===== src/rtl/uart_rx.sv =====
// rtl/uart_rx.sv - 8N1 UART receiver with midpoint sampling; `UART_RX_PARITY_EN selects 8E1 framing.
module uart_rx #(
    parameter int CLOCK_RATE     = 10,
    parameter int BAUD_RATE      = 1,
    parameter int CLOCKS_PER_BIT = CLOCK_RATE / BAUD_RATE
) (
    input  logic       clk,
    input  logic       rst,
    input  logic       rx,
    output logic [7:0] data,
    output logic       valid,
    output logic       framing_error,
    output logic       parity_error,
    output logic       busy
);

    localparam int CNT_W = $clog2(CLOCKS_PER_BIT);
    localparam logic [CNT_W-1:0] HALF_LOAD = CNT_W'(CLOCKS_PER_BIT / 2 - 1);
    localparam logic [CNT_W-1:0] FULL_LOAD = CNT_W'(CLOCKS_PER_BIT - 1);

    typedef enum logic [2:0] {
        S_IDLE,
        S_START,
        S_DATA,
`ifdef UART_RX_PARITY_EN
        S_PARITY,
`endif
        S_STOP,
        S_WAIT_IDLE
    } state_t;

    state_t           state_q, state_d;
    logic             rx_meta, rx_s, rx_s_prev;
    logic [CNT_W-1:0] cnt_q, cnt_d;
    logic [2:0]       bit_idx_q, bit_idx_d;
    logic [7:0]       shift_q, shift_d;
    logic [7:0]       data_q, data_d;
    logic             valid_q, valid_d;
    logic             ferr_q, ferr_d;
    logic             tick;
    logic             fall;
`ifdef UART_RX_PARITY_EN
    logic             par_q, par_d;
    logic             perr_q, perr_d;
`endif

    // Synchroniser and edge-detect flops reset high so reset itself never looks like a start bit.
    always_ff @(posedge clk) begin
        if (rst) begin
            rx_meta   <= 1'b1;
            rx_s      <= 1'b1;
            rx_s_prev <= 1'b1;
        end else begin
            rx_meta   <= rx;
            rx_s      <= rx_meta;
            rx_s_prev <= rx_s;
        end
    end

    assign fall = rx_s_prev & ~rx_s;
    assign tick = (cnt_q == '0);

    always_ff @(posedge clk) begin
        if (rst) begin
            state_q   <= S_IDLE;
            cnt_q     <= '0;
            bit_idx_q <= '0;
            shift_q   <= '0;
            data_q    <= '0;
            valid_q   <= 1'b0;
            ferr_q    <= 1'b0;
`ifdef UART_RX_PARITY_EN
            par_q     <= 1'b0;
            perr_q    <= 1'b0;
`endif
        end else begin
            state_q   <= state_d;
            cnt_q     <= cnt_d;
            bit_idx_q <= bit_idx_d;
            shift_q   <= shift_d;
            data_q    <= data_d;
            valid_q   <= valid_d;
            ferr_q    <= ferr_d;
`ifdef UART_RX_PARITY_EN
            par_q     <= par_d;
            perr_q    <= perr_d;
`endif
        end
    end

    always_comb begin
        state_d   = state_q;
        cnt_d     = tick ? cnt_q : cnt_q - CNT_W'(1);
        bit_idx_d = bit_idx_q;
        shift_d   = shift_q;
        data_d    = data_q;
        valid_d   = 1'b0;
        ferr_d    = 1'b0;
`ifdef UART_RX_PARITY_EN
        par_d     = par_q;
        perr_d    = 1'b0;
`endif
        case (state_q)
            S_IDLE: begin
                // Counter is loaded so it reaches zero at the middle of the start bit.
                if (fall) begin
                    state_d = S_START;
                    cnt_d   = HALF_LOAD;
                end
            end
            S_START: begin
                if (tick) begin
                    if (!rx_s) begin
                        state_d   = S_DATA;
                        cnt_d     = FULL_LOAD;
                        bit_idx_d = '0;
                    end else begin
                        state_d = S_IDLE;
                    end
                end
            end
            S_DATA: begin
                if (tick) begin
                    shift_d   = {rx_s, shift_q[7:1]};
                    cnt_d     = FULL_LOAD;
                    bit_idx_d = bit_idx_q + 3'd1;
                    if (bit_idx_q == 3'd7) begin
`ifdef UART_RX_PARITY_EN
                        state_d = S_PARITY;
`else
                        state_d = S_STOP;
`endif
                    end
                end
            end
`ifdef UART_RX_PARITY_EN
            S_PARITY: begin
                if (tick) begin
                    par_d   = rx_s;
                    cnt_d   = FULL_LOAD;
                    state_d = S_STOP;
                end
            end
`endif
            S_STOP: begin
                if (tick) begin
                    data_d = shift_q;
                    if (!rx_s) begin
                        ferr_d  = 1'b1;
                        state_d = S_WAIT_IDLE;
                    end else begin
                        state_d = S_IDLE;
`ifdef UART_RX_PARITY_EN
                        if (par_q != ^shift_q) perr_d = 1'b1;
                        else                   valid_d = 1'b1;
`else
                        valid_d = 1'b1;
`endif
                    end
                end
            end
            S_WAIT_IDLE: begin
                if (rx_s) state_d = S_IDLE;
            end
            default: state_d = S_IDLE;
        endcase
    end

    assign data          = data_q;
    assign valid         = valid_q;
    assign framing_error = ferr_q;
    assign busy          = (state_q != S_IDLE);
`ifdef UART_RX_PARITY_EN
    assign parity_error  = perr_q;
`else
    assign parity_error  = 1'b0;
`endif

endmodule


===== config.mk =====
export PLATFORM = asap7
export DESIGN_NAME = uart_rx
export DESIGN_NICKNAME = d
export VERILOG_FILES = /design/src/rtl/uart_rx.sv
export SDC_FILE = /design/constraint.sdc
export NUM_CORES = 1
export LEC_CHECK = 0
export ABC_AREA = 1
export BUFFER_PORTS_ARGS = -buffer_cell BUFx2_ASAP7_75t_R
export CELL_PAD_IN_SITES_DETAIL_PLACEMENT = 1
export CELL_PAD_IN_SITES_GLOBAL_PLACEMENT = 1
export CORE_UTILIZATION = 47
export CORNER = BC
export CTS_CLUSTER_SIZE = 14
export DETAILED_ROUTE_END_ITERATION = 8
export PLACE_DENSITY_LB_ADDON = 0.1
export SLEW_MARGIN = 20
export SYNTH_ARGS = -nofsm -noshare
export SYNTH_HDL_FRONTEND = slang
export SYNTH_SLANG_ARGS = --single-unit

===== constraint.sdc =====
# times in ps, capacitances in fF
create_clock -name clk -period 200 [get_ports clk]
set_clock_uncertainty 5 [all_clocks]
set_input_delay 10 -clock clk [delete_from_list [all_inputs] [get_ports clk]]
set_output_delay 10 -clock clk [all_outputs]
set_load 1 [all_outputs]

===== asap7_excerpts/config.mk =====
# From asap7/config.mk (excerpt)
# A value set with ?= is a default, which the design's own settings replace.
export DONT_USE_CELLS          = *x1p*_ASAP7* *xp*_ASAP7*
export DONT_USE_CELLS          += SDF* ICG*
export IO_PLACER_H             ?= M4
export IO_PLACER_V             ?= M5
export MIN_ROUTING_LAYER       ?= M2
export MIN_CLK_ROUTING_LAYER   ?= M4
export MAX_ROUTING_LAYER       ?= M7

===== asap7_excerpts/tech.lef =====
# From asap7/lef/asap7_tech_1x_201209.lef (excerpt)
LAYER M2
  TYPE ROUTING ;
  DIRECTION HORIZONTAL ;
  WIDTH 0.018 ;
  PITCH 0.045 0.036 ;
END M2
LAYER M3
  TYPE ROUTING ;
  DIRECTION VERTICAL ;
  PITCH 0.036 ;
  WIDTH 0.018 ;
END M3
LAYER M4
  TYPE ROUTING ;
  DIRECTION HORIZONTAL ;
  PITCH 0.048 ;
  WIDTH 0.024 ;
END M4
LAYER M5
  TYPE ROUTING ;
  DIRECTION VERTICAL ;
  PITCH 0.048 ;
  WIDTH 0.024 ;
END M5
LAYER M6
  TYPE ROUTING ;
  DIRECTION HORIZONTAL ;
  PITCH 0.064 ;
  WIDTH 0.032 ;
END M6
LAYER M7
  TYPE ROUTING ;
  DIRECTION VERTICAL ;
  PITCH 0.064 ;
  WIDTH 0.032 ;
  TYPE ROUTING ;
  DIRECTION VERTICAL ;
END M7
# From asap7/lef/asap7sc7p5t_28_R_1x_220121a.lef (excerpt)
SITE asap7sc7p5t
  CLASS CORE ;
  SIZE 0.054 BY 0.270 ;
END asap7sc7p5t

===== asap7_excerpts/setRC.tcl =====
# From asap7/setRC.tcl (excerpt)
# Resistance in kohm and capacitance in fF, per um of wire. Final timing uses extracted values instead.
set_layer_rc -layer M2 -resistance 4.62311E-02 -capacitance 1.84542E-01
set_layer_rc -layer M3 -resistance 3.63251E-02 -capacitance 1.53955E-01
set_layer_rc -layer M4 -resistance 2.03083E-02 -capacitance 1.89434E-01
set_layer_rc -layer M5 -resistance 1.93005E-02 -capacitance 1.71593E-01
set_layer_rc -layer M6 -resistance 1.18619E-02 -capacitance 1.76146E-01
set_layer_rc -layer M7 -resistance 1.25311E-02 -capacitance 1.47030E-01
set_wire_rc -signal -resistance 3.23151E-02 -capacitance 1.73323E-01
set_wire_rc -clock -resistance 5.13971E-02 -capacitance 1.44549E-01

===== asap7_excerpts/cells.lib =====
/* Excerpt of the cell library that the flow read, with its values unchanged. It holds, for a
   selection of cell families, the type with the most total area after synthesis (run 1). It also
   covers part of the worst setup path after layout (run 1). Some of that path's arcs have their
   delay table, with only the index points near the path's slews and loads. All files have the units
   and conditions of the first. Everything else is left out. */
/* asap7/lib/NLDM/asap7sc7p5t_AO_RVT_FF_nldm_211120.lib.gz */
library (asap7sc7p5t_AO_RVT_FF_nldm_211120) {
  delay_model : table_lookup;
  capacitive_load_unit (1,ff);
  leakage_power_unit : "1pW";
  time_unit : "1ps";
  voltage_unit : "1V";
  nom_temperature : 0;
  nom_voltage : 0.77;
  operating_conditions (PVT_0P77V_0C) {
    process : 1;
    temperature : 0;
    voltage : 0.77;
  }
  cell (AOI21x1_ASAP7_75t_R) {
    area : 0.11664;
    leakage_power () {
      value : 80.7926;
    }
    pin (Y) {
      direction : output;
      function : "(!A1 * !B) + (!A2 * !B)";
      max_capacitance : 23.04;
    }
    pin (A1) {
      direction : input;
      capacitance : 1.23979;
      rise_capacitance : 1.22328;
      fall_capacitance : 1.23979;
    }
    pin (A2) {
      direction : input;
      capacitance : 1.08977;
      rise_capacitance : 1.08884;
      fall_capacitance : 1.08977;
    }
    pin (B) {
      direction : input;
      capacitance : 1.24162;
      rise_capacitance : 1.24162;
      fall_capacitance : 1.23913;
    }
  }
}
/* asap7/lib/NLDM/asap7sc7p5t_INVBUF_RVT_FF_nldm_220122.lib.gz */
library (asap7sc7p5t_INVBUF_RVT_FF_nldm_211120) {
  lu_table_template (delay_template_7x7_x1) {
    variable_1 : input_net_transition;
    variable_2 : total_output_net_capacitance;
  }
  cell (BUFx6f_ASAP7_75t_R) {
    area : 0.1458;
    pin (Y) {
      direction : output;
      function : "A";
      max_capacitance : 184.32;
      timing () {
        related_pin : "A";
        timing_sense : positive_unate;
        timing_type : combinational;
        cell_rise (delay_template_7x7_x1) {
          index_1 ("10, 20, 40");
          index_2 ("5.76, 11.52, 23.04");
          values ( \
            "14.4453, 17.3573, 22.7503", \
            "17.0001, 19.9247, 25.3504", \
            "20.5212, 23.5191, 28.9429" \
          );
        }
      }
    }
    pin (A) {
      direction : input;
      capacitance : 1.33316;
      rise_capacitance : 1.33316;
      fall_capacitance : 1.32962;
    }
  }
  cell (INVx1_ASAP7_75t_R) {
    area : 0.04374;
    leakage_power () {
      value : 32.6162;
    }
    pin (Y) {
      direction : output;
      function : "!A";
      max_capacitance : 46.08;
    }
    pin (A) {
      direction : input;
      capacitance : 0.683716;
      rise_capacitance : 0.683678;
      fall_capacitance : 0.683716;
    }
  }
}
/* asap7/lib/NLDM/asap7sc7p5t_OA_RVT_FF_nldm_211120.lib.gz */
library (asap7sc7p5t_OA_RVT_FF_nldm_211120) {
  lu_table_template (delay_template_7x7_x1) {
    variable_1 : input_net_transition;
    variable_2 : total_output_net_capacitance;
  }
  cell (OA21x2_ASAP7_75t_R) {
    area : 0.10206;
    pin (Y) {
      direction : output;
      function : "(A1 * B) + (A2 * B)";
      max_capacitance : 92.16;
      timing () {
        related_pin : "A2";
        timing_sense : positive_unate;
        timing_type : combinational;
        cell_rise (delay_template_7x7_x1) {
          index_1 ("20, 40");
          index_2 ("1.44, 2.88, 5.76");
          values ( \
            "19.3188, 21.8512, 26.2193", \
            "23.0486, 25.6471, 30.0836" \
          );
        }
      }
    }
    pin (A1) {
      direction : input;
      capacitance : 0.618357;
      rise_capacitance : 0.61012;
      fall_capacitance : 0.618357;
    }
    pin (A2) {
      direction : input;
      capacitance : 0.64849;
      rise_capacitance : 0.64849;
      fall_capacitance : 0.648421;
    }
    pin (B) {
      direction : input;
      capacitance : 0.636321;
      rise_capacitance : 0.636321;
      fall_capacitance : 0.629252;
    }
  }
}
/* asap7/lib/NLDM/asap7sc7p5t_SIMPLE_RVT_FF_nldm_211120.lib.gz */
library (asap7sc7p5t_SIMPLE_RVT_FF_nldm_250407) {
  lu_table_template (delay_template_7x7) {
    variable_1 : input_net_transition;
    variable_2 : total_output_net_capacitance;
  }
  cell (NAND2x1_ASAP7_75t_R) {
    area : 0.08748;
    cell_leakage_power : 73.0228;
    leakage_power () {
      value : 73.0228;
    }
    pin (Y) {
      direction : output;
      function : "(!A) + (!B)";
      max_capacitance : 46.08;
      timing () {
        related_pin : "B";
        timing_sense : negative_unate;
        timing_type : combinational;
        cell_rise (delay_template_7x7) {
          index_1 ("20, 40");
          index_2 ("0.72, 1.44, 2.88");
          values ( \
            "10.0462, 12.84, 17.2648", \
            "13.3297, 16.99, 22.7989" \
          );
        }
      }
    }
    pin (A) {
      direction : input;
      capacitance : 1.07898;
      rise_capacitance : 1.07898;
      fall_capacitance : 1.04531;
    }
    pin (B) {
      direction : input;
      capacitance : 1.08055;
      rise_capacitance : 1.07894;
      fall_capacitance : 1.08055;
    }
  }
  cell (NAND2x2_ASAP7_75t_R) {
    area : 0.1458;
    pin (Y) {
      direction : output;
      function : "(!A) + (!B)";
      max_capacitance : 92.16;
      timing () {
        related_pin : "A";
        timing_sense : negative_unate;
        timing_type : combinational;
        cell_rise (delay_template_7x7) {
          index_1 ("40, 80, 160");
          index_2 ("2.88, 5.76, 11.52");
          values ( \
            "19.5022, 24.8643, 33.517", \
            "26.5498, 33.5988, 44.9362", \
            "37.1278, 46.3945, 61.2255" \
          );
        }
      }
    }
    pin (A) {
      direction : input;
      capacitance : 2.09909;
      rise_capacitance : 2.09909;
      fall_capacitance : 2.03619;
    }
    pin (B) {
      direction : input;
      capacitance : 2.22176;
      rise_capacitance : 2.21795;
      fall_capacitance : 2.22176;
    }
  }
  cell (NOR2x1_ASAP7_75t_R) {
    area : 0.08748;
    cell_leakage_power : 45.8729;
    leakage_power () {
      value : 45.8729;
    }
    pin (Y) {
      direction : output;
      function : "(!A * !B)";
      max_capacitance : 46.08;
      timing () {
        related_pin : "B";
        timing_sense : negative_unate;
        timing_type : combinational;
        cell_fall (delay_template_7x7) {
          index_1 ("20, 40");
          index_2 ("5.76, 11.52");
          values ( \
            "22.5113, 35.9617", \
            "28.5541, 42.3803" \
          );
        }
      }
    }
    pin (A) {
      direction : input;
      capacitance : 1.08944;
      rise_capacitance : 1.05275;
      fall_capacitance : 1.08944;
    }
    pin (B) {
      direction : input;
      capacitance : 1.10419;
      rise_capacitance : 1.10419;
      fall_capacitance : 1.10223;
    }
  }
}
/* asap7/lib/NLDM/asap7sc7p5t_SEQ_RVT_FF_nldm_220123.lib */
library (asap7sc7p5t_SEQ_RVT_FF_nldm_220123) {
  lu_table_template (delay_template_7x7) {
    variable_1 : input_net_transition;
    variable_2 : total_output_net_capacitance;
  }
  cell (DFFHQNx1_ASAP7_75t_R) {
    area : 0.2916;
    leakage_power () {
      value : 150.698;
    }
    pin (QN) {
      direction : output;
      function : "IQN";
      max_capacitance : 46.08;
      timing () {
        related_pin : "CLK";
        timing_sense : non_unate;
        timing_type : rising_edge;
        cell_fall (delay_template_7x7) {
          index_1 ("20, 40, 80");
          index_2 ("1.44, 2.88, 5.76");
          values ( \
            "40.0331, 45.8049, 54.6668", \
            "43.9543, 49.7248, 58.5865", \
            "49.1282, 54.8955, 63.7651" \
          );
        }
      }
    }
    pin (CLK) {
      direction : input;
      capacitance : 0.52201;
      rise_capacitance : 0.517449;
      fall_capacitance : 0.52201;
    }
    pin (D) {
      direction : input;
      capacitance : 0.62135;
      rise_capacitance : 0.62135;
      fall_capacitance : 0.619256;
    }
    ff (IQN,IQNN) {
      clocked_on : "CLK";
      next_state : "!D";
    }
  }
}

Cells and area after synthesis (run 1), for the excerpt's cell types
{ "synth_cell_usage": {"columns": ["cell", "count", "total_area_um2"], "rows": [
  ["DFFHQNx1", 31, 9.040],
  ["AOI21x1", 16, 1.866],
  ["NAND2x1", 16, 1.400],
  ["INVx1", 31, 1.356],
  ["NOR2x1", 14, 1.225],
  ["OA21x2", 9, 0.919],
  ["NAND2x2", 5, 0.729],
  ["BUFx6f", 3, 0.437],
  ["types not in the excerpt (16)", 52, 6.211],
  ["all cells", 177, 23.182]
]} }

Worst setup path after layout (run 1), arc by arc
Extracted parasitics: loads include the wires, and delays are computed at the effective capacitance, not at the whole load.
{ "layout_path_start": {"path_kind": "register to register", "launch_clk_at_ps": 37.0} }
{ "layout_path_arcs": {"columns": ["cell", "arc", "edge_in_out", "input_wire_delay_ps", "input_slew_ps", "output_load_fF", "cell_delay_ps"], "rows": [
  ["DFFHQNx1", "CLK to QN", "rise to fall", 0.0, 23.0, 4.02, 49.7],
  ["NAND2x1", "B to Y", "fall to rise", 0.4, 31.4, 2.61, 19.4],
  ["NOR2x1", "B to Y", "rise to fall", 0.2, 23.5, 9.89, 32.3],
  ["NAND2x2", "A to Y", "fall to rise", 1.5, 57.0, 3.81, 24.4],
  ["BUFx6f", "A to Y", "rise to rise", 0.3, 27.0, 14.57, 20.6],
  ["OA21x2", "A2 to Y", "rise to rise", 3.6, 22.9, 0.99, 19.0]
]} }
{ "layout_path_end": {"t_arrival_ps": 208.5, "required_ps": 225.4, "setup_slack_ps": 16.9} }

==> summary.md, run 1 <==
| Metric | Value |
|---|---|
| Outcome | finished, final reports clean |
| Worst Tran Pin Value | approximately 65 ps |
| Drt initial violations | 3 |
| Setup CP Type | reg2reg |
| Mapped Area | approximately 23 sq um |
| IO Pins | 15 |
| Tightest Hold Check Type | in2reg |
| Nets@finish | 203 |
| RePlAce Congestion | between 0.5 and 0.6 |
| NetSw | about 280 uW |
| M4 routed WL | roughly 16 microns |
| Root buffer cell | BUFx2 |
| First-pass GRT wire length | between 600 and 700 microns |
| PwrDens | 29000 mW/mm^2 |
| Register bit count reported by yosys | 31 |
| Ys Warns | 1 |
| Top Metal Used | M5 |
| CTS tree | built |
| Critical path cell sequence | NAND2x1 > NOR2x1 > NAND2x2 > BUFx6f > OA21x2 |
| Adder-Cell Fraction of Synth Area | 0% |
| Initial core utilization | 49.3% |
| CTS Sinks | 31 |
| Fin cells | approximately 250 |
| DR vias/cell | 5.69 |
| Num CTS Buffers | 5 |
| Syn_area_per_cell | between 0.1 and 0.15 sq um |
| WL M2 | roughly 140 microns |
| DRC | 0 |
| Startpoint types | register |
| Worst VDD drop | 5.44 mV |
| Largest net degree at the start of global routing | 18 |
| DRT Wirelength | a little under 400 microns |
| Worst-case clock buffer depth | 2 |
| Switching share of total power | between 30% and 40% |
| Slowest CP cell | DFFHQNx1 |
| Total power | roughly 770 uW |
| Commonest non-fill, non-tap cells in the layout | INVx1 (31), DFFHQNx1 (31), BUFx2 (23), NAND2x1 (16), AOI21x1 (16) |
| Setup crit end kind | register |
| Setup tns final | 0 ps |
| Post-Syn Instances | approximately 180 |
| DR vias | ~1400 |
| H-tree depth | 2 |
| CP bufs+invs | 1 |
| Compound-gate portion of the synthesized area | a little under a quarter |
| FP Rows | 25 |
| Inserted Diodes | 0 |
| Minimum clock period | between 150 and 200 ps |
| Design area | 26.6 sq um |
| Clock transition at path regs | about 23 ps |
| Pre-Repair DR Iteration Count | 2 |
| Max Cap Viol | 0 |
| Setup Viol. Count Final | 0 |
| CP Data Required Time | 225 ps |
| Int Power | around 500 uW |
| RSZ-0062 raised after global routing | no |
| Combinational share of power | approximately 33% |
| Vias in the first global route | 1540 |
| Max Fclk | between 5000 and 6000 MHz |
| I/O Buffers | 13 |
| GRT Total Usage | 6.66% |
| FFs w/ async S/R, synth | 0% |
| Synth Flop Type | DFFHQNx1 |
| Delay-heaviest family, CP | simple AND/OR/NAND/NOR gates |
| Unique masters post-synth | 24 |
| Fin. max-slew vios | 0 |
| Area grow syn2layout | 14.7% |
| Final Core Density | 56.6% |
| Post-DRT Antenna Nets | 0 |
| Die width | between 9 and 10 microns |
| Core Footprint | 47.0 sq um |
| Fin. Hold Viols | 0 |
| Die area | 81.4 sq um |
| Routed wire length per instance | around 1.5 microns |
| Die Ht | approximately 9 microns |
| Simple-Gate Fraction of Synth Area | between 20% and 30% |
| M3 WL | roughly 220 microns |
| Detailed Place HPWL | a little under 300 microns |
| Seq/Total Area, Yosys | about two fifths |
| Xor and xnor area share after synthesis | 0.692% |
| Placed Cells | approximately 240 |
| Slowest cell delay on critical path | around 50 ps |
| Post-synth net total | between 150 and 200 |
| Share of cells above drive strength 1 | between 20% and 30% |
| Dpl cell area | 24.9 sq um |
| Worst-Skew Late Latency | between 30 and 40 ps |
| Register share of total power | 39.8% |
| Clk network pwr share | between 20% and 30% |
| Crit path DAT | ~210 ps |
| Gr ovfl total | 0 |
| CTS resizes | 0 |
| Final Cycle Share | slightly above 90% |
| Max_slew headroom | between 70% and 80% |
| Main combinational cell family by area after synthesis | simple AND/OR/NAND/NOR gates |
| Leak Pwr | 0.0163 uW |
| CP max FO | 14 |
==> registers in the layout, summed over array words and instances (netlist names) <==
signal / count
data: 8
shift_q: 8
cnt_q: 4
bit_idx_q: 3
state_q: 3
framing_error: 1
rx_meta: 1
rx_s: 1
rx_s_prev: 1
valid: 1
==> synth_stat cells, types with 2 or more instances <==
cell type	number	area [sq um]
NAND2x1	16	1.40
DFFHQNx1	31	9.04
NAND2x2	5	0.729
AND3x1	11	0.962
NOR2x2	3	0.437
AOI211x1	10	1.75
INVx3	2	0.146
AOI21x1	16	1.87
BUFx2	5	0.365
OA21x2	9	0.919
NAND3x1	4	0.642
AO21x1	2	0.175
BUFx6f	3	0.437
AND2x2	3	0.262
NOR2x1	14	1.22
INVx1	31	1.36
OAI21x1	5	0.583
==> cells by family after synthesis <==
group / Yosys count
AND/OR/NAND/NOR: 58
flip-flops: 31
AO/OA/AOI/OAI: 42
buffers and inverters: 44
other: 1
XOR/XNOR: 1
==> tightest hold or removal path: cells and delay by family <==
family	cells	cell delay, ps
AO/OA/AOI/OAI	2	20
buffers and inverters	2	28
==> path summary, 6_finish.rpt <==
check	start	cells past startpoint	to	slack (ps)
setup / recovery	cnt_q[2]	5	shift_q[4]	17
hold / removal	rst	4	shift_q[2]	3
setup reg to reg	cnt_q[2]	5	shift_q[4]	17
hold reg to reg	rx_meta	1	rx_s	27
==> layer usage <==
layer,track usage [%],up-vias
M2,12.3,764
M1,-,598
M5,2.34,0
M4,2.45,17
M3,15.0,50
M6,0,0
M7,0,-
==> power groups by stage <==
stage               clock (uW)  combinational [uW]  sequential [uW]
floorplan                    0                 243              303
global placement             0                 244              316
detailed placement           0                 249              317
CTS                        213                 251              307
global route               220                 268              309
finish                     209                 255              306
==> repair_timing <==
item,in CTS,in global routing
endpoints found under the hold margin,9,0
endpoints found under the setup margin,0,1
hold buffers,5,0
setup buffers,0,3
==> per-stage QoR <==
step	hold WS, ps	worst slack [ps]
4_1_cts	1.35	5.75
6_report	2.55	16.9
3_5_place_dp	21.3	8.90
5_1_grt	0.341	9.12
3_3_place_gp	21.1	15.8
2_1_floorplan	9.55	34.9
==> cell type report <==
type,instances,area (sq um)
fill,351,20.4
multi-input combinational,101,11.4
sequential,31,9.04
timing repair buffer,26,2.07
inverter,34,1.59
tap,50,1.46
clock buffer,8,1.04
tie,1,0.0437
Power figures use the tool's default switching activity.
==> run 2: changes to the inputs <==
--- a/config.mk
+++ b/config.mk
@@ -13,7 +13,7 @@
 export CORNER = BC
 export CTS_CLUSTER_SIZE = 14
 export DETAILED_ROUTE_END_ITERATION = 8
-export PLACE_DENSITY_LB_ADDON = 0.1
+export PLACE_DENSITY = 0.77
 export SLEW_MARGIN = 20
 export SYNTH_ARGS = -nofsm -noshare
 export SYNTH_HDL_FRONTEND = slang
==> run 2 against run 1 <==
Register-to-register slack about the same. Cell count down 0.40%. Final area down 1.2%. Non-clock buffer count unchanged. Combinational power down 2%. First-iteration DRC count rose to 5.3 times the previous value. Critical path type unchanged. Critical endpoint is now bit_idx_q[0]. Largest cell class unchanged.
==> summary.md, run 2 (same netlist as run 1, synthesis figures left out) <==
| Metric | Value |
|---|---|
| Outcome | finished, final reports clean |
| RePlAce Congestion | 0.502 (-0.99%) |
| IO Pins | 15 (unchanged) |
| Worst-Skew Late Latency | 37 ps (about the same) |
| Commonest non-fill, non-tap cells in the layout | INVx1 (31), DFFHQNx1 (31), BUFx2 (23), NAND2x1 (16), AOI21x1 (16) |
| RSZ-0062 raised after global routing | no |
| First-pass GRT wire length | 624 microns (-6.3%) |
| WL M2 | 140 microns (+1.4%) |
| FP Rows | 25 (unchanged) |
| Max_slew headroom | 79.9% (+0.12 points) |
| Initial core utilization | 49.3% (unchanged) |
| Post-DRT Antenna Nets | 0 (unchanged) |
| Nets@finish | 203 (unchanged) |
| Clk network pwr share | 22.2% (-5.0 points) |
| FF/Latch Area | 9.04 sq um (unchanged) |
| Tightest Hold Check Type | in2reg |
| Vias in the first global route | 1490 (-3.2%) |
| Leak Pwr | 0.0160 uW (-1.9%) |
| Area grow syn2layout | 13.3% |
| Fin. Hold Viols | 0 (unchanged) |
| Max Fclk | 5480 MHz (+0.34%) |
| Worst-case clock buffer depth | 2 (unchanged) |
| Int Power | 451 uW (-8.9%) |
| DR vias/cell | 5.55 (-2.6%) |
| Design area | 26.3 sq um (-1.2%) |
| Slowest CP cell | DFFHQNx1 |
| Gr ovfl total | 0 (unchanged) |
| M3 WL | 195 microns (-11%) |
| Die area | 81.4 sq um (unchanged) |
| M4 routed WL | 14 microns (-13%) |
| NetSw | 267 uW (-3.1%) |
| Switching share of total power | 37.2% (+1.4 points) |
| PwrDens | 27300 mW/mm^2 (-5.7%) |
| Final Core Density | 55.9% (-0.68 points) |
| Worst Tran Pin Value | 64.4 ps (-0.388 ps) |
| Root buffer cell | BUFx2 |
| Max Cap Viol | 0 (unchanged) |
| Startpoint types | register |
| Die width | 9.02 microns (unchanged) |
| Crit path DAT | 214 ps (+5 ps) |
| Clock transition at path regs | 21 ps (-2 ps) |
| GRT Total Usage | 6.30% (-0.36 points) |
| Worst VDD drop | 5.33 mV (-2.0%) |
| Largest net degree at the start of global routing | 18 (unchanged) |
| H-tree depth | 2 (unchanged) |
| Detailed Place HPWL | 283 microns (-2.9%) |
| DRT Wirelength | 363 microns (-6.4%) |
| Setup crit end kind | register |
| Final Cycle Share | 91.2% (-0.31 points) |
| CP Data Required Time | 231 ps (+6 ps) |
| Routed wire length per instance | 1.45 microns (-6.1%) |
| Minimum clock period | 182 ps (-0.628 ps) |
| Dpl cell area | 24.9 sq um (unchanged) |
| Share of cells above drive strength 1 | 29.0% (-0.35 points) |
| Num CTS Buffers | 5 (unchanged) |
| Setup tns final | 0 ps (unchanged) |
| DRC | 0 (unchanged) |
| CP max FO | 12 (-2) |
| Combinational share of power | 34.8% (+1.7 points) |
| Inserted Diodes | 0 (unchanged) |
| Fillcell total | 347 (-1.1%) |
| CTS tree | built |
| Multi-input logic area | 11.4 sq um (unchanged) |
| CTS Sinks | 31 (unchanged) |
| Register share of total power | 43.0% (+3.2 points) |
| Critical path cell sequence | NAND2x1 > NOR2x1 > NAND2x2 > BUFx6f > AOI21x1 > OA21x2 |
| Slowest cell delay on critical path | 49 ps (about the same) |
| Setup CP Type | reg2reg |
| Setup Viol. Count Final | 0 (unchanged) |
| DR vias | 1387 (-2.9%) |
| Fin. max-slew vios | 0 (unchanged) |
| I/O Buffers | 13 (unchanged) |
| Pre-Repair DR Iteration Count | 2 (unchanged) |
| Drt initial violations | 16 (+13) |
| Core Footprint | 47.0 sq um (unchanged) |
| Die Ht | 9.02 microns (unchanged) |
[run 2: cell types whose count changed in the layout (fill, tap and decap cells not counted), sizes merged]
cell  before  now
BUF       34   33
[run 2: path summary, 6_finish.rpt]
path / slack, ps / depth (start not counted) / end / start
worst max register to register: 18 / 6 / bit_idx_q[0] / cnt_q[2]
worst max-delay path: 18 / 6 / bit_idx_q[0] / cnt_q[2]
worst min register to register: 27 / 1 / rx_s / rx_meta
worst min-delay path: 4 / 4 / data[0] / rst
[run 2: layout make-up]
cell class	count	share of cell area, %
tie	1	0.166
multi-input combinational	101	43.2
inverter	34	6.05
timing repair buffer	26	7.88
clock buffer	7	2.72
sequential	31	34.4
tap	50	5.55
[run 2: layer usage]
metal  part of all wire (%)  GRT usage (%)
M3                       54           14.0
M7                        0              0
M6                        0              0
M2                       39           11.7
M5                      3.3           2.45
M4                      3.9           2.34
[run 2: critical path, delay by kind of cell (launching register included)]
kind	cells	cell delay, ps
AO/OA/AOI/OAI	2	23
buffers and inverters	1	21
flip-flops	1	49
AND/OR/NAND/NOR	3	78
[run 2: timing repair]
action | in CTS | in global routing
gates resized for setup | 0 | 0
hold buffers | 5 | 0
setup endpoints to repair | 0 | 1
setup buffers | 0 | 3
hold endpoints to repair | 5 | 0
[run 2: power by group through the flow]
stage	clock network (uW)	registers, uW	logic (uW)
global route	168	311	264
CTS	161	309	248
floorplan	0	303	243
finish	160	309	250
detailed placement	0	319	245
global placement	0	318	241
[run 2: stage by stage]
step                      power, uW  setup WS, ps  hold slack, ps  std cells
final                           718          17.5            4.33        250
after global placement          559          16.8            21.1        235
after global routing            742          11.2            3.05        250
after CTS                       718          8.46            3.25        247
after detailed placement        564          11.7            21.3        235
after floorplan                 547          34.9            9.55        177
==> run 3: changes to the inputs <==
--- a/config.mk
+++ b/config.mk
@@ -5,15 +5,14 @@
 export SDC_FILE = /design/constraint.sdc
 export NUM_CORES = 1
 export LEC_CHECK = 0
-export ABC_AREA = 1
 export BUFFER_PORTS_ARGS = -buffer_cell BUFx2_ASAP7_75t_R
 export CELL_PAD_IN_SITES_DETAIL_PLACEMENT = 1
 export CELL_PAD_IN_SITES_GLOBAL_PLACEMENT = 1
-export CORE_UTILIZATION = 47
+export CORE_UTILIZATION = 46
 export CORNER = BC
 export CTS_CLUSTER_SIZE = 14
 export DETAILED_ROUTE_END_ITERATION = 8
-export PLACE_DENSITY = 0.77
+export PLACE_DENSITY = 0.76
 export SLEW_MARGIN = 20
 export SYNTH_ARGS = -nofsm -noshare
 export SYNTH_HDL_FRONTEND = slang
==> run 3 against run 2 <==
Via count decreased by 9.8%. Die area decreased by 11%. Cell count down 12%. Sequential share of layout area is 5.3 points higher. Synthesized cell count decreased by 16%. Sequential power down 20%. Global-route usage rose by 0.19 points. Critical endpoint is now shift_q[0]. First-iteration DRC count rose by 31%. Highest routed layer unchanged. Count of clock-buffer cells in the layout is 1 higher. Routed wire length fell by 9.1%. Final area decreased by 13%.
==> summary.md, run 3 <==
| Metric | Value |
|---|---|
| Tightest Hold Check Type | in2reg |
| Post-synth net total | 151 (-16%) |
| FF/Latch Area | 9.04 sq um (unchanged) |
| Pre-Repair DR Iteration Count | 2 (unchanged) |
| Vias in the first global route | 1301 (-13%) |
| DR vias/cell | 5.71 (+3.0%) |
| Setup CP Type | reg2reg |
| Minimum clock period | 186 ps (+3.76 ps) |
| CP Data Required Time | 231 ps (about the same) |
| Core Footprint | 40.2 sq um (-14%) |
| H-tree depth | 2 (unchanged) |
| Initial core utilization | 48.8% (-0.53 points) |
| Mapped Area | 19.6 sq um (-15%) |
| Setup crit end kind | register |
| Largest net degree at the start of global routing | 19 (+1) |
| Final Cycle Share | 93.1% (+1.9 points) |
| Clock transition at path regs | 21 ps (about the same) |
| CTS tree | built |
| Worst reg2reg path depth | 5 (-1) |
| Detailed Place HPWL | 241 microns (-15%) |
| Synth area leaders | DFFHQNx1 (46%), OA211x2 (12%), NAND2x1 (10%) |
| Synth Flop Type | DFFHQNx1 |
| Gr ovfl total | 0 (unchanged) |
| Final Core Density | 56.6% (+0.72 points) |
| Worst-case clock buffer depth | 2 (unchanged) |
| FFs w/ async S/R, synth | 0% (unchanged) |
| DRC | 0 (unchanged) |
| Most frequent cell after synthesis | DFFHQNx1 |
| Drt initial violations | 21 (+5) |
| Worst R2R Start | state_q[0] |
| Syn_area_per_cell | 0.133 sq um (+1.2%) |
| Fillcell total | 295 (-15%) |
| First-pass GRT wire length | 561 microns (-10%) |
| Worst-Skew Late Latency | 37 ps (about the same) |
| Share of cells above drive strength 1 | 38.7% (+9.7 points) |
| DR vias | 1251 (-9.8%) |
| Nets@finish | 175 (-14%) |
| Inserted Diodes | 0 (unchanged) |
| Ys Warns | 1 (unchanged) |
| Die Ht | 8.53 microns (-5.5%) |
| Final WS setup | 13.8 ps (-3.76 ps) |
| Worst Hold Depth | 4 (unchanged) |
| Fin. Hold Viols | 0 (unchanged) |
| Die width | 8.53 microns (-5.5%) |
| RePlAce Congestion | 0.488 (-2.9%) |
| Register bit count reported by yosys | 31 (unchanged) |
| Root buffer cell | BUFx2 |
| Most common cell after layout, fill and taps aside | DFFHQNx1 |
| Multi-input logic area | 8.72 sq um (-23%) |
| Adder-Cell Fraction of Synth Area | 0% (unchanged) |
| RSZ-0062 raised after global routing | no |
| Outcome | finished, final reports clean |
| Compound-gate portion of the synthesized area | 19.0% (-3.8 points) |
| Max Cap Viol | 0 (unchanged) |
| M4 routed WL | 23 microns (+64%) |
| Worst VDD drop | 5.58 mV (+4.6%) |
| Leak Pwr | 0.0153 uW (-4.4%) |
| CTS Sinks | 31 (unchanged) |
| Min-delay src | rst |
| M3 WL | 164 microns (-16%) |
| Reg2Reg Setup Slack | 14 ps (-4 ps) |
| Post-Syn Instances | 148 (-16%) |
| Pre-CTS setup slack | 11.2 ps (-0.515 ps) |
| Commonest non-fill, non-tap cells in the layout | DFFHQNx1 (31), INVx1 (24), NAND2x1 (23), BUFx2 (23), OA211x2 (20) |
| Fin. max-slew vios | 0 (unchanged) |
| GRT Total Usage | 6.49% (+0.19 points) |
| WL M2 | 132 microns (-5.7%) |
| Area leader, netlist | DFFHQNx1 |
| Worst reg2reg endpoint | shift_q[0] |
| IO Pins | 15 (unchanged) |
| Crit path DAT | 217 ps (+4 ps) |
| Max_slew headroom | 73.3% (-6.6 points) |
| I/O Buffers | 13 (unchanged) |
| Num CTS Buffers | 5 (unchanged) |
| PwrDens | 19400 mW/mm^2 (-29%) |
| Post-DRT Antenna Nets | 0 (unchanged) |
| Simple-Gate Fraction of Synth Area | 25.4% (-0.063 points) |
| Worst Hold Path EP | state_q[2] |
| FP Rows | 23 (-8.0%) |
| Setup tns final | 0 ps (unchanged) |
| Top cells by count, synth | DFFHQNx1 (31), INVx1 (24), NAND2x1 (23) |
| Routed wire length per instance | 1.51 microns (+3.8%) |
| Seq/Total Area, Yosys | 46.1% (+7.1 points) |
| DRT Wirelength | 330 microns (-9.1%) |
| Postcts setup bufs | 0 (unchanged) |
| Area grow syn2layout | 16.0% |
| Max Fclk | 5370 MHz (-2.0%) |
| CP max FO | 9 (-3) |
| Xor and xnor area share after synthesis | 0% (-0.69 points) |
| Startpoint types | register |
| Area share of the largest cell type after synthesis | 46.1% (+7.1 points) |
| Die area | 72.8 sq um (-11%) |
| Main combinational cell family by area after synthesis | simple AND/OR/NAND/NOR gates |
| Unique masters post-synth | 24 (unchanged) |
| Worst Tran Pin Value | 85.5 ps (+21.1 ps) |
| Setup Viol. Count Final | 0 (unchanged) |
run 3: layer usage:
metal / vias to the layer above / global-route usage (%) / share of wire, %
M1: 535 / - / -
M2: 672 / 13.4 / 40
M3: 33 / 12.7 / 50
M4: 11 / 3.01 / 7.0
M5: 0 / 2.67 / 3.0
M6: 0 / 0 / 0
M7: - / 0 / 0
run 3: area by class of cell:
type | instances | area share, %
Multi-Input combinational cell | 85 | 38.3
Clock buffer | 8 | 2.94
Tap cell | 46 | 5.89
Tie cell | 1 | 0.192
Inverter | 24 | 4.61
Timing Repair Buffer | 24 | 8.39
Sequential cell | 31 | 39.7
run 3: worst max path at each step:
stage,slack (ps),end,from
6_report,14,shift_q[0],state_q[0]
5_1_grt,7,shift_q[2],state_q[0]
4_1_cts,15,shift_q[2],state_q[0]
3_5_place_dp,11,shift_q[2],state_q[0]
3_3_place_gp,15,shift_q[7],state_q[0]
2_1_floorplan,13,data[7],cnt_q[0]
run 3: stage by stage:
stage	area, sq um	total power, uW	hold WS [ps]	instances
global route	22.8	455	1.16	219
floorplan	19.6	297	1.38	148
global placement	21.8	305	20.6	207
CTS	22.8	444	0.791	219
detailed placement	21.8	306	21.0	207
finish	22.8	441	1.29	219
run 3: power breakdown:
| group | switching [uW] | internal, uW | total [uW] | leakage (uW) |
|---|---|---|---|---|
| sequential | 6.10 | 240 | 246 | 0.00501 |
| combinational | 27.8 | 24.5 | 52.3 | 0.00985 |
| clock | 78.7 | 63.8 | 143 | 0.000435 |
run 3: worst max-delay path: stages, from the launching register on:
cell and delay [ps]:
DFFHQNx1 54, NAND2x1 22, NOR2x1 23, NAND2x1 42, NAND2x1 10, OA211x2 27
run 3: repair_timing:
action                                 4_1_cts  5_1_grt
gates resized for setup                      0        0
hold buffers                                 4        0
endpoints found under the hold margin        4        0
run 3: cells by family after synthesis:
logic type / after synthesis
other: 1
DFF: 31
AOI/OAI and AO/OA: 32
buffers and inverters: 31
and+or+nand+nor: 53
